$ cat src/rtl/if_prefetch_pkg.sv
// Shared definitions for the instruction fetch front end: widths, NOP encoding
// and the buffered fetch entry layout.
package if_prefetch_pkg;

    localparam int unsigned INSTR_W = 32;
    localparam int unsigned ADDR_W  = 32;

    localparam logic [INSTR_W-1:0] NOP_INSTR        = 32'h0000_0000;
    localparam logic [ADDR_W-1:0]  DEFAULT_RESET_PC = 32'h0000_0000;

    typedef struct packed {
        logic [ADDR_W-1:0]  pc;
        logic [INSTR_W-1:0] instr;
    } fetch_entry_t;

endpackage

$ cat src/rtl/if_prefetch_fetch_fifo.sv
// Synchronous DEPTH-entry FIFO with flush; used for both the fetched-entry
// queue and the in-flight PC tag queue.
module if_prefetch_fetch_fifo #(
    parameter int unsigned WIDTH = 32,
    parameter int unsigned DEPTH = 4
) (
    input  logic                   clk,
    input  logic                   reset,
    input  logic                   push,
    input  logic [WIDTH-1:0]       push_data,
    input  logic                   pop,
    input  logic                   flush,
    output logic [$clog2(DEPTH):0] count,
    output logic [WIDTH-1:0]       head
);

    localparam int unsigned PW = $clog2(DEPTH);
    localparam int unsigned CW = PW + 1;

    logic [WIDTH-1:0] mem_q [DEPTH];
    logic [PW-1:0]    wr_ptr_q;
    logic [PW-1:0]    rd_ptr_q;
    logic [CW-1:0]    count_q;
    logic             do_push;
    logic             do_pop;

    assign do_push = push && (count_q != CW'(DEPTH));
    assign do_pop  = pop && (count_q != '0);

    always_ff @(posedge clk or negedge reset) begin
        if (!reset) begin
            wr_ptr_q <= '0;
            rd_ptr_q <= '0;
            count_q  <= '0;
            for (int i = 0; i < DEPTH; i++) begin
                mem_q[i] <= '0;
            end
        end else if (flush) begin
            wr_ptr_q <= '0;
            rd_ptr_q <= '0;
            count_q  <= '0;
        end else begin
            if (do_push) begin
                mem_q[wr_ptr_q] <= push_data;
                wr_ptr_q        <= wr_ptr_q + PW'(1);
            end
            if (do_pop) begin
                rd_ptr_q <= rd_ptr_q + PW'(1);
            end
            if (do_push && !do_pop) begin
                count_q <= count_q + CW'(1);
            end else if (!do_push && do_pop) begin
                count_q <= count_q - CW'(1);
            end
        end
    end

    assign count = count_q;
    assign head  = mem_q[rd_ptr_q];

endmodule

$ cat src/rtl/if_prefetch.sv
// Instruction fetch front end: credit-limited in-order prefetch into a small
// FIFO, with stall via pc_write and redirect that discards stale responses.
module if_prefetch
    import if_prefetch_pkg::*;
#(
    parameter int unsigned       DEPTH    = 4,
    parameter logic [ADDR_W-1:0] RESET_PC = DEFAULT_RESET_PC
) (
    input  logic               clk,
    input  logic               reset,
    output logic               imem_req_valid,
    input  logic               imem_req_ready,
    output logic [ADDR_W-1:0]  imem_req_addr,
    input  logic               imem_rsp_valid,
    input  logic [INSTR_W-1:0] imem_rsp_data,
    input  logic               pc_write,
    input  logic               branch_taken,
    input  logic [ADDR_W-1:0]  branch_target,
    output logic [ADDR_W-1:0]  pc,
    output logic [ADDR_W-1:0]  pc_plus4,
    output logic [INSTR_W-1:0] instr,
    output logic               instr_valid
);

    localparam int unsigned    CW  = $clog2(DEPTH) + 1;
    localparam logic [CW:0]    CAP = (CW+1)'(DEPTH);
    localparam int unsigned    EW  = $bits(fetch_entry_t);

    logic [ADDR_W-1:0] fetch_pc_q;
    logic [ADDR_W-1:0] last_pc_q;
    logic              active_q;
    logic [CW-1:0]     drop_cnt_q;
    logic [CW-1:0]     count;
    logic [CW-1:0]     inflight;
    logic [CW:0]       credit_used;
    logic              req_fire;
    logic              rsp_push;
    logic              head_pop;
    logic [ADDR_W-1:0] tag_head;
    logic [EW-1:0]     entry_raw;
    fetch_entry_t      push_entry;
    fetch_entry_t      head_entry;

    // Buffered plus outstanding fetches never exceed the FIFO capacity, so a
    // returning response always has room.
    assign credit_used    = {1'b0, count} + {1'b0, inflight};
    assign imem_req_valid = active_q && (credit_used < CAP) && !branch_taken;
    assign imem_req_addr  = fetch_pc_q;
    assign req_fire       = imem_req_valid && imem_req_ready;

    assign rsp_push    = imem_rsp_valid && !branch_taken && (drop_cnt_q == '0);
    assign instr_valid = (count != '0);
    assign head_pop    = pc_write && instr_valid && !branch_taken;
    assign push_entry  = '{pc: tag_head, instr: imem_rsp_data};
    assign head_entry  = fetch_entry_t'(entry_raw);

    assign instr    = instr_valid ? head_entry.instr : NOP_INSTR;
    assign pc       = instr_valid ? head_entry.pc : last_pc_q;
    assign pc_plus4 = pc + 32'd4;

    always_ff @(posedge clk or negedge reset) begin
        if (!reset) begin
            fetch_pc_q <= RESET_PC;
            last_pc_q  <= '0;
            active_q   <= 1'b0;
            drop_cnt_q <= '0;
        end else begin
            active_q <= 1'b1;
            if (instr_valid) begin
                last_pc_q <= head_entry.pc;
            end
            if (branch_taken) begin
                fetch_pc_q <= branch_target;
                drop_cnt_q <= inflight - CW'(imem_rsp_valid);
            end else begin
                if (req_fire) begin
                    fetch_pc_q <= fetch_pc_q + 32'd4;
                end
                if (imem_rsp_valid && (drop_cnt_q != '0)) begin
                    drop_cnt_q <= drop_cnt_q - CW'(1);
                end
            end
        end
    end

    if_prefetch_fetch_fifo #(
        .WIDTH (EW),
        .DEPTH (DEPTH)
    ) u_entry_fifo (
        .clk       (clk),
        .reset     (reset),
        .push      (rsp_push),
        .push_data (push_entry),
        .pop       (head_pop),
        .flush     (branch_taken),
        .count     (count),
        .head      (entry_raw)
    );

    // Tag queue occupancy is the in-flight count; stale tags drain with their responses.
    if_prefetch_fetch_fifo #(
        .WIDTH (ADDR_W),
        .DEPTH (DEPTH)
    ) u_tag_fifo (
        .clk       (clk),
        .reset     (reset),
        .push      (req_fire),
        .push_data (fetch_pc_q),
        .pop       (imem_rsp_valid),
        .flush     (1'b0),
        .count     (inflight),
        .head      (tag_head)
    );

    a_credit : assert property (@(posedge clk) disable iff (!reset) credit_used <= CAP);
    a_drop   : assert property (@(posedge clk) disable iff (!reset) drop_cnt_q <= inflight);

endmodule

$ cat config.mk
export PLATFORM = asap7
export DESIGN_NAME = if_prefetch
export DESIGN_NICKNAME = d
export VERILOG_FILES = /design/src/rtl/if_prefetch_pkg.sv /design/src/rtl/if_prefetch_fetch_fifo.sv /design/src/rtl/if_prefetch.sv
export SDC_FILE = /design/constraint.sdc
export NUM_CORES = 1
export LEC_CHECK = 0
export BUFFER_PORTS_ARGS = -buffer_cell BUFx2_ASAP7_75t_R
export CORE_MARGIN = 1
export CORE_UTILIZATION = 50
export CORNER = TC
export CTS_CLUSTER_SIZE = 25
export DETAILED_ROUTE_END_ITERATION = 10
export GPL_TIMING_DRIVEN = 0
export HOLD_SLACK_MARGIN = 6.0
export PLACE_DENSITY = 0.7
export SLEW_MARGIN = 20
export SYNTH_ARGS = -nofsm -noshare
export SYNTH_HDL_FRONTEND = slang
export SYNTH_HIERARCHICAL = 1
export SYNTH_MINIMUM_KEEP_SIZE = 0
export SYNTH_SLANG_ARGS = --single-unit
export TNS_END_PERCENT = 100
$ cat constraint.sdc
# times in ps, capacitances in fF
create_clock -name clk -period 515 [get_ports clk]
set_input_delay 25.75 -clock clk [delete_from_list [all_inputs] [get_ports clk]]
set_output_delay 25.75 -clock clk [all_outputs]
set_load 2 [all_outputs]
==> results, run 1 <==
- The flow ran to the end, but the final reports show violations.
- The final reports fail on setup timing.
- The die is just under 30 um tall.
- Compared with the post-synthesis result, the final layout area differs by 22.1%.
- The effective utilization at floorplan is 0.505.
- The synthesized flop and latch total is around 470.
- Once layout is complete, the cells apart from fillers number 4,055.
- The number of maximum-capacitance violations is 0.
- In the layout the commonest cells are BUFx2, TIEHIx1, DFFASRHQNx1.
- Setup violations remaining at the end of the flow were counted as 21.
- The number of levels the H-tree was split into is 1.
- The clock latency of the later-clocked register in the worst-skew pair is 102 ps.
- The clock tree root buffer cell is BUFx8.
- The synthesis warning total is 34.
- Detailed placement finished with a half-perimeter wire length of just under 7000 um.
- The worst setup path is launched from a register.
- After detailed routing, the number of remaining DRC violations is 0.
- The post-synth design cell area is between 300 and 400 um^2.
- The total congestion overflow after global routing is 0.
- The number of cells in the design after placement is roughly 3,700.
- The routability congestion estimate is slightly below 0.6.
- At the worst endpoint, the arrival time is 511 ps.
- The remaining number of nets flagged by the antenna check after routing is 0.
- The overall track demand over capacity in global routing is 0.130.
- The peak fanout along the critical path is 7.
- After detailed routing, the average wire length per cell comes to approximately 2.4 um.
- Clock tree synthesis found a total of around 470 sinks.
- The via count of the first global-routing pass is roughly 27,000.
- The top-area cell type share of the netlist area is 0.468.
- Setup repair after global routing could not meet its margin everywhere.
- The die covers between 800 and 900 um^2.
- The tightest hold path in the finished design has a slack of 12.1 ps.
- STA puts the critical path data required time at roughly 500 ps.
- The library cell used most frequently in the layout, excluding fill and tap cells, is BUFx2.
- The mean instance size in the synthesized netlist is between 0.1 and 0.15 um^2.
- The number of hold violations in the final report was 0.
- In this run the cell area measured after placement is 423 um^2.
- TritonCTS created 27 clock buffers.
- The clock passes through at most 3 buffers.
- TritonCTS built the clock tree.
- The net count of the finished layout is between 3,000 and 4,000.
- The slowest stage of the critical path belongs to the cell DFFASRHQNx1.
- The peak clock frequency supported by timing is approximately 1.9 GHz.
- The maximum clock skew at final layout is roughly 13 ps.
- Dividing total power by cell area gives a power density of about 6600 mW/mm^2.
- The worst-case IR drop observed on VDD is 5.63 mV.
- The portion of the post-synthesis area used by sequential elements is 0.468.
- Once routing completed, OpenROAD measured the worst setup slack at -21.7 ps.
- The placeable core region is ~750 um^2.
- The routed layout has a little under 30,000 vias.
- The via count normalized by instance count is around 7.3.
- The number of distinct standard cells referenced by the synthesized netlist is 45.
- The worst setup path is of the reg -> out kind.
- Of the cells placed in the final design, the portion with a size suffix greater than 1 is 0.356.
- The instance count of the mapped netlist is approximately 2,800.
- The number of slew-limit violations in the final report was 0.
- The fraction of registers with async set or reset after synthesis is 1.00.
- The final worst-path cycle share is 1.04.
- The first detailed-routing pass took 4 iterations.
- The clock input transition at the sequential cells of the worst setup and hold paths is 16 ps.
- The number of top-level design ports is 200.
- The utilization after layout is 0.617.
- Buffers placed on the I/O ports in this run total a little under 200.
- The detailed router finished its first iteration with approximately 700 violations.
- Ranked by total cell area, the synthesized netlist is headed by DFFASRHQNx1, AO21x1, OA21x2, INVx1, NAND2x1.
- The shortest clock period the worst path allows after layout is between 500 and 600 ps.
- The main flop type after synthesis is DFFASRHQNx1.
- Entering global routing, the biggest net connects 84 pins.
- The signal on the critical path passes through BUFx3 > BUFx12f > BUFx12f > NAND2x2 > OA211x2 > AO21x1 > AND3x1 > NAND2x1 > AOI211x1 > AND2x2 > BUFx6f > NAND2x2 > XNOR2x2 > BUFx2.
- The tightest slew margin relative to the limit is 0.309.
- For this block, the routed nets add up to slightly below 10,000 um of wire.
- The global-route wire length before repair is 14,600 um.
- The number of rows created at floorplan is approximately 100.
- STA classifies the critical path endpoint as an output port.
- At the pin with the least slew margin, the transition time is between 200 and 250 ps.
- The number of inserted diodes is 0.
- The largest area contributor in the netlist is DFFASRHQNx1.
- For this run, the slowest stage of the critical path takes roughly 55 ps.
- The type of the worst min-delay path is in -> reg.
- The analysis attributes to cell leakage a power of between 300 and 400 nW.
- After routing the design area is 461 um^2.
- The total negative setup slack is -315 ps.
- The horizontal die dimension is just under 30 um.
[critical path, delay by kind of cell (launching register included)]
| family | cells | cell delay (ps) |
|---|---|---|
| AOI/OAI and AO/OA | 3 | 97 |
| xor gates and xnor gates | 1 | 35 |
| buffers and inverters | 5 | 117 |
| DFF | 1 | 55 |
| and+or+nand+nor | 5 | 98 |
[area by class of cell]
type | instances | area (um^2)
Fill cell | 3916 | 287
Sequential cell | 466 | 177
Multi-Input combinational cell | 1670 | 163
Timing Repair Buffer | 531 | 42.8
Buffer | 215 | 22.2
Tie cell | 468 | 20.5
Inverter | 403 | 17.7
Clock buffer | 41 | 10.4
Tap cell | 253 | 7.38
Clock inverter | 8 | 0.612
[state kept, by name (all words and copies together), names as in the netlist]
name	flops
u_entry_fifo/mem_q	256
u_tag_fifo/mem_q	128
imem_req_addr	32
last_pc_q	32
drop_cnt_q	3
u_entry_fifo/count	3
u_tag_fifo/count	3
u_entry_fifo/rd_ptr_q	2
u_entry_fifo/wr_ptr_q	2
u_tag_fifo/rd_ptr_q	2
u_tag_fifo/wr_ptr_q	2
active_q	1
[power by group]
part | total (mW) | switching [mW] | internal [mW]
registers | 1.15 | 0.118 | 1.03
logic | 1.08 | 0.506 | 0.574
clock network | 0.810 | 0.386 | 0.424
total | 3.04 | 1.01 | 2.03
[synth_stat cells (4+ instances only)]
library cell    n
AND2x2         52
AO221x1         4
OAI21x1        16
AND4x1          7
OR2x2           9
AND5x1          4
AOI21x1        73
BUFx6f         34
DFFASRHQNx1   466
OA211x2       104
OR5x1          11
BUFx2         115
NAND2x2         4
BUFx3          42
BUFx4f         19
NOR2x1        166
AND3x1        164
XNOR2x2        25
OR4x1          16
XOR2x2         12
OR3x1         126
INVx1         400
BUFx12f         6
OA21x2        179
AO21x1        346
AO32x1         10
AO21x2        138
NAND2x1       182
[final timing paths]
kind                                                       from                             endpoint  slack [ps]  cells past startpoint
max reg2reg                     u_tag_fifo/count[2]$_DFFE_PN0P_     u_tag_fifo/mem_q[57]$_DFFE_PN0P_          11                     11
min reg2reg                 u_entry_fifo/mem_q[188]$_DFFE_PN0P_  u_entry_fifo/mem_q[188]$_DFFE_PN0P_          70                      2
max in group asynchronous                                 reset    u_tag_fifo/mem_q[112]$_DFFE_PN0P_         170                      9
max                        u_entry_fifo/rd_ptr_q[0]$_DFFE_PN0P_                         pc_plus4[23]         -22                     14
min                                            branch_target[1]         imem_req_addr[1]$_DFFE_PN0P_          12                      6
min in group asynchronous                                 reset   u_entry_fifo/mem_q[75]$_DFFE_PN0P_          12                      5
[through the flow]
stage	total power, mW	setup WS [ps]
after floorplan	1.90	52.1
after detailed placement	2.15	-43.4
after global routing	3.13	-42.3
after CTS	3.00	-33.8
final	3.04	-21.7
after global placement	2.14	-416
[layer usage]
layer / vias to the layer above / global-route usage / wire length (um)
M7: - / 0 / 0
M6: 0 / 0 / 0
M2: 16600 / 0.313 / 3350
M1: 10700 / - / -
M4: 173 / 0.0196 / 1090
M3: 2220 / 0.286 / 5030
M5: 0 / 0.0168 / 174
[logic make-up after synthesis]
| family | count (synthesis) | synth area share |
|---|---|---|
| compound gates | 880 | 0.235 |
| simple gates | 751 | 0.178 |
| buf+inv | 619 | 0.102 |
| flops | 466 | 0.468 |
| other cells | 4 | 0.000463 |
| xor+xnor | 39 | 0.0166 |
[timing repair]
action | CTS | global route
endpoints found under the setup margin | 79 | 72
resized for setup | 55 | 42
setup buffers | 19 | 9
hold buffers | 297 | 1
pin swaps | 7 | 18
endpoints found under the hold margin | 260 | 1
gates cloned | 0 | 2
Note: power is estimated with default switching activity, not from simulation.
==> inputs of run 2 (changes only) <==
- SYNTH_HIERARCHICAL: 1 -> not set
- SYNTH_MINIMUM_KEEP_SIZE: 0 -> not set
==> results, run 2 <==
- The run finished, with violations left.
- The checks that failed: setup timing.
- The top cell types in the final layout, fill and taps aside, are BUFx2, TIEHIx1, DFFASRHQNx1.
- The number of distinct standard cells referenced by the synthesized netlist is 41 (-8.9%).
- The fraction of registers with async set or reset after synthesis is 1.00 (unchanged).
- The fraction of M3 tracks used by global routing is 0.250 (-0.0360).
- The top-area cell type share of the netlist area was 0.494 (+0.0260).
- The setup path with the least slack is of type reg -> out.
- The net count reported at finish came to 3,532 (-8.3%).
- The smallest hold slack is 10.7 ps (-1.38 ps).
- The library cell used most frequently in the layout, excluding fill and tap cells, is BUFx2.
- The peak fanout along the critical path is 14 (+7).
- The clock latency of the later-clocked register in the worst-skew pair is 99 ps (-3 ps).
- The total number of vias came to 26,900 (-9.2%).
- The largest registers in the layout are u_entry_fifo.mem_q (256), u_tag_fifo.mem_q (128).
- The largest stage delay on the critical path came to 61 ps (+6 ps).
- The number of rows created at floorplan is 98 (-3.0%).
- The maximum vdd ir drop is 9.77 mV (+74%).
- The most used flip-flop cell after synthesis is DFFASRHQNx1.
- The maximum clock skew at final layout is 10.6 ps (-2.05 ps).
- Setup repair after global routing could not meet its margin everywhere.
- The global-route M4 utilization was 0.0164 (-0.00319).
- The total setup violations reported at the end of the flow is 1 (-95%).
- The portion of the post-synthesis area used by sequential elements is 0.494 (+0.0260).
- The buffer levels on the longest clock path came to 3 (unchanged).
- The total clock buffers created by CTS is 26 (-3.7%).
- The summed area of non-filler cells in the final layout is 440 um^2 (-4.7%).
- The type of destination of the critical path is an output port.
- The final worst-path cycle share was 1.00 (-0.0407).
- Counting flops per register, the top entry is u_entry_fifo.mem_q.
- The instance count of the mapped netlist is 2,442 (-11%).
- The flip-flop count of the largest register after layout is 256 (unchanged).
- The routed wire length is 8660 um (-10%).
- The average routed wire per standard cell came to 2.32 um (-2.2%).
- The post-synth design cell area is 358 um^2 (-5.3%).
- The data arrival time of the worst path was 490 ps (-21 ps).
- The full die area was 827 um^2 (-4.9%).
- The final worst-path setup slack is -0.745 ps (+20.9 ps).
- The number of DRC markers in iteration 0 came to 640 (-11%).
- The remaining number of nets flagged by the antenna check after routing is 0 (unchanged).
- After global routing, the most crowded layer is M2.
- The mean instance size in the synthesized netlist was 0.147 um^2 (+7.0%).
- The sum of net half-perimeters after detailed placement is 6160 um (-10%).
- The placeable core region is 706 um^2 (-5.6%).
- The routability congestion estimate came to 0.574 (-0.79%).
- The synthesized flop and latch total is 466 (unchanged).
- The total congestion overflow after global routing is 0 (unchanged).
- Walking the worst path, the cells encountered are BUFx6f > BUFx6f > NAND2x1 > OA211x2 > OA31x2 > AND4x1 > BUFx3 > AND4x2 > BUFx3 > AND4x1 > XOR2x1 > BUFx3.
- The slowest library cell on the worst path is DFFASRHQNx1.
- The horizontal die dimension is 28.7 um (-2.5%).
- The clock tree root buffer cell is BUFx8.
- The most frequently used cell type in the post-synthesis netlist is DFFASRHQNx1.
- The shortest clock period the worst path allows after layout is 516 ps (-20.9 ps).
- The total number of clock tree sinks came to 466 (unchanged).
- The effective utilization at floorplan is 0.507 (+0.00202).
- The via count of the first global-routing pass is 24,400 (-9.0%).
- The number of iterations in the first detailed-routing pass was 4 (unchanged).
- The leakage power was 348 nW (-8.6%).
- The power density normalized to cell area is 12,000 mW/mm^2 (+83%).
- The placed standard-cell area is 403 um^2 (-4.7%).
- The number of slew-limit violations in the final report is 0 (unchanged).
- The pin count of the biggest net entering global routing was 78 (-7.1%).
- The global-route wire length before repair is 13,200 um (-9.6%).
- TritonCTS built the clock tree.
- The peak clock frequency supported by timing is 1.94 GHz (+4.1%).
- The number of port buffers is 199 (unchanged).
- The synthesis warning total was 1 (-97%).
- The tightest slew margin relative to the limit is 0.451 (+0.141).
- The commonest cells after synthesis are DFFASRHQNx1, NAND2x1, OA21x2.
- The number of top-level design ports was 200 (unchanged).
- The clock input transition at the sequential cells of the worst setup and hold paths came to 19 ps (+3 ps).
- The required time reported for the critical path endpoint is 489 ps (about the same).
- The die height is 28.7 um (-2.5%).
- The number of hold violations in the final report is 0 (unchanged).
- The overall track demand over capacity in global routing is 0.123 (-0.00783).
- The largest total area in the synthesized netlist belongs to DFFASRHQNx1.
- The startpoint type of the worst setup path is a register.
- The layout overhead on the synthesized area is 22.9%.
- The share of layout cells above drive strength 1 was 0.430 (+0.0737).
- The number of inserted diodes is 0 (unchanged).
- Ranked by total cell area, the synthesized netlist is headed by DFFASRHQNx1, NAND2x1, OA21x2, OA211x2, AO21x1.
- The via count normalized by instance count came to 7.23 (-1.2%).
- The type of the worst min-delay path is in -> reg.
- The slew at the pin closest to its max-slew limit is 176 ps (-45.2 ps).
- The remaining design rule violation count is 0 (unchanged).
- The number of maximum-capacitance violations was 0 (unchanged).
- Counting stages on the worst path, the most repeated cell is BUFx3.
- The M2 routing resource usage after global routing is 0.317 (+0.00486).
- The number of levels the H-tree was split into is 1 (unchanged).
[run 2: cell count changes in the layout (fill, tap and decap cells not counted), sizes merged, moves of 27 or more]
| cell | change |
|---|---|
| AOI21 | -63 |
| BUF | -39 |
| OA21 | +126 |
| OR3 | -100 |
| OA211 | +62 |
| INV | -181 |
| NAND2 | +206 |
| AND2 | +39 |
| OR2 | +94 |
| NOR2 | -81 |
| OA31 | +27 |
| AND3 | -136 |
| AO21 | -282 |
[run 2: final timing paths]
path,start,endpoint,slack (ps),cells after the start
max in group asynchronous,reset,u_entry_fifo.mem_q[11]$_DFFE_PN0P_,277,8
worst min register to register,last_pc_q[0]$_DFF_PN0_,last_pc_q[0]$_DFF_PN0_,60,1
min in group asynchronous,reset,imem_req_addr[9]$_DFFE_PN0P_,13,6
worst min-delay path,branch_target[14],imem_req_addr[14]$_DFFE_PN0P_,11,6
worst max register to register,u_entry_fifo.count[2]$_DFFE_PN0P_,u_entry_fifo.count[2]$_DFFE_PN0P_,62,12
worst max-delay path,u_entry_fifo.rd_ptr_q[0]$_DFFE_PN0P_,pc_plus4[31],-0.7,12
[run 2: through the flow]
stage                     utilization  TNS (ps)  setup WS, ps  instances  total power [mW]
after floorplan                     -         0          91.6       2908              3.70
after CTS                       0.623    -0.175        -0.175       3726              5.28
after detailed placement        0.570         0          25.6       3359              4.29
after global routing            0.623      -163         -17.8       3726              5.46
final                           0.623    -0.745        -0.745       3726              5.29
after global placement          0.566   -162291          -411       3353              4.27
[run 2: what timing repair did]
action                                  4_1_cts  5_1_grt
setup buffers                                39        0
endpoints found under the setup margin       58       44
gates cloned                                  5        0
pin swaps                                    26        4
endpoints found under the hold margin       428        0
hold buffers                                279        0
[run 2: power breakdown]
part | total (mW) | switching (mW) | internal (mW)
Clock | 0.805 | 0.377 | 0.429
Sequential | 1.60 | 0.203 | 1.40
Combinational | 2.89 | 1.41 | 1.47
Total | 5.29 | 1.99 | 3.30
[run 2: final cells by class]
cell class	instances	area, um^2
Inverter	223	9.77
Buffer	179	15.7
Clock inverter	7	0.569
Tie cell	467	20.4
Timing Repair Buffer	528	42.0
Multi-Input combinational cell	1569	157
Clock buffer	41	10.5
Tap cell	246	7.17
Fill cell	3609	266
Sequential cell	466	177
[run 2: critical path, delay by kind of cell, from the launching register on]
kind	cells	cell delay [ps]
AND/OR/NAND/NOR	4	125
buffers and inverters	5	114
AO/OA/AOI/OAI	2	64
flip-flops	1	61
XOR/XNOR	1	23
[run 2: kinds of logic (layout without fill, tap and decap cells)]
kind of cell,after synthesis,after routing,share of synthesized area
AO/OA/AOI/OAI,771,771,0.231
AND/OR/NAND/NOR,758,758,0.188
flip-flops,466,466,0.494
buffers and inverters,406,978,0.0685
XOR/XNOR,38,38,0.0173
adder cells (fa/ha/maj),2,2,0.00114
other,1,467,0.000122
[run 2: metal layers]
metal | share of wire | vias up | wire length, um
M1 | - | 9619 | -
M2 | 0.38 | 15200 | 3250
M3 | 0.49 | 1986 | 4220
M4 | 0.12 | 162 | 1000
M5 | 0.021 | 0 | 185
M6 | 0 | 0 | 0
M7 | 0 | - | 0
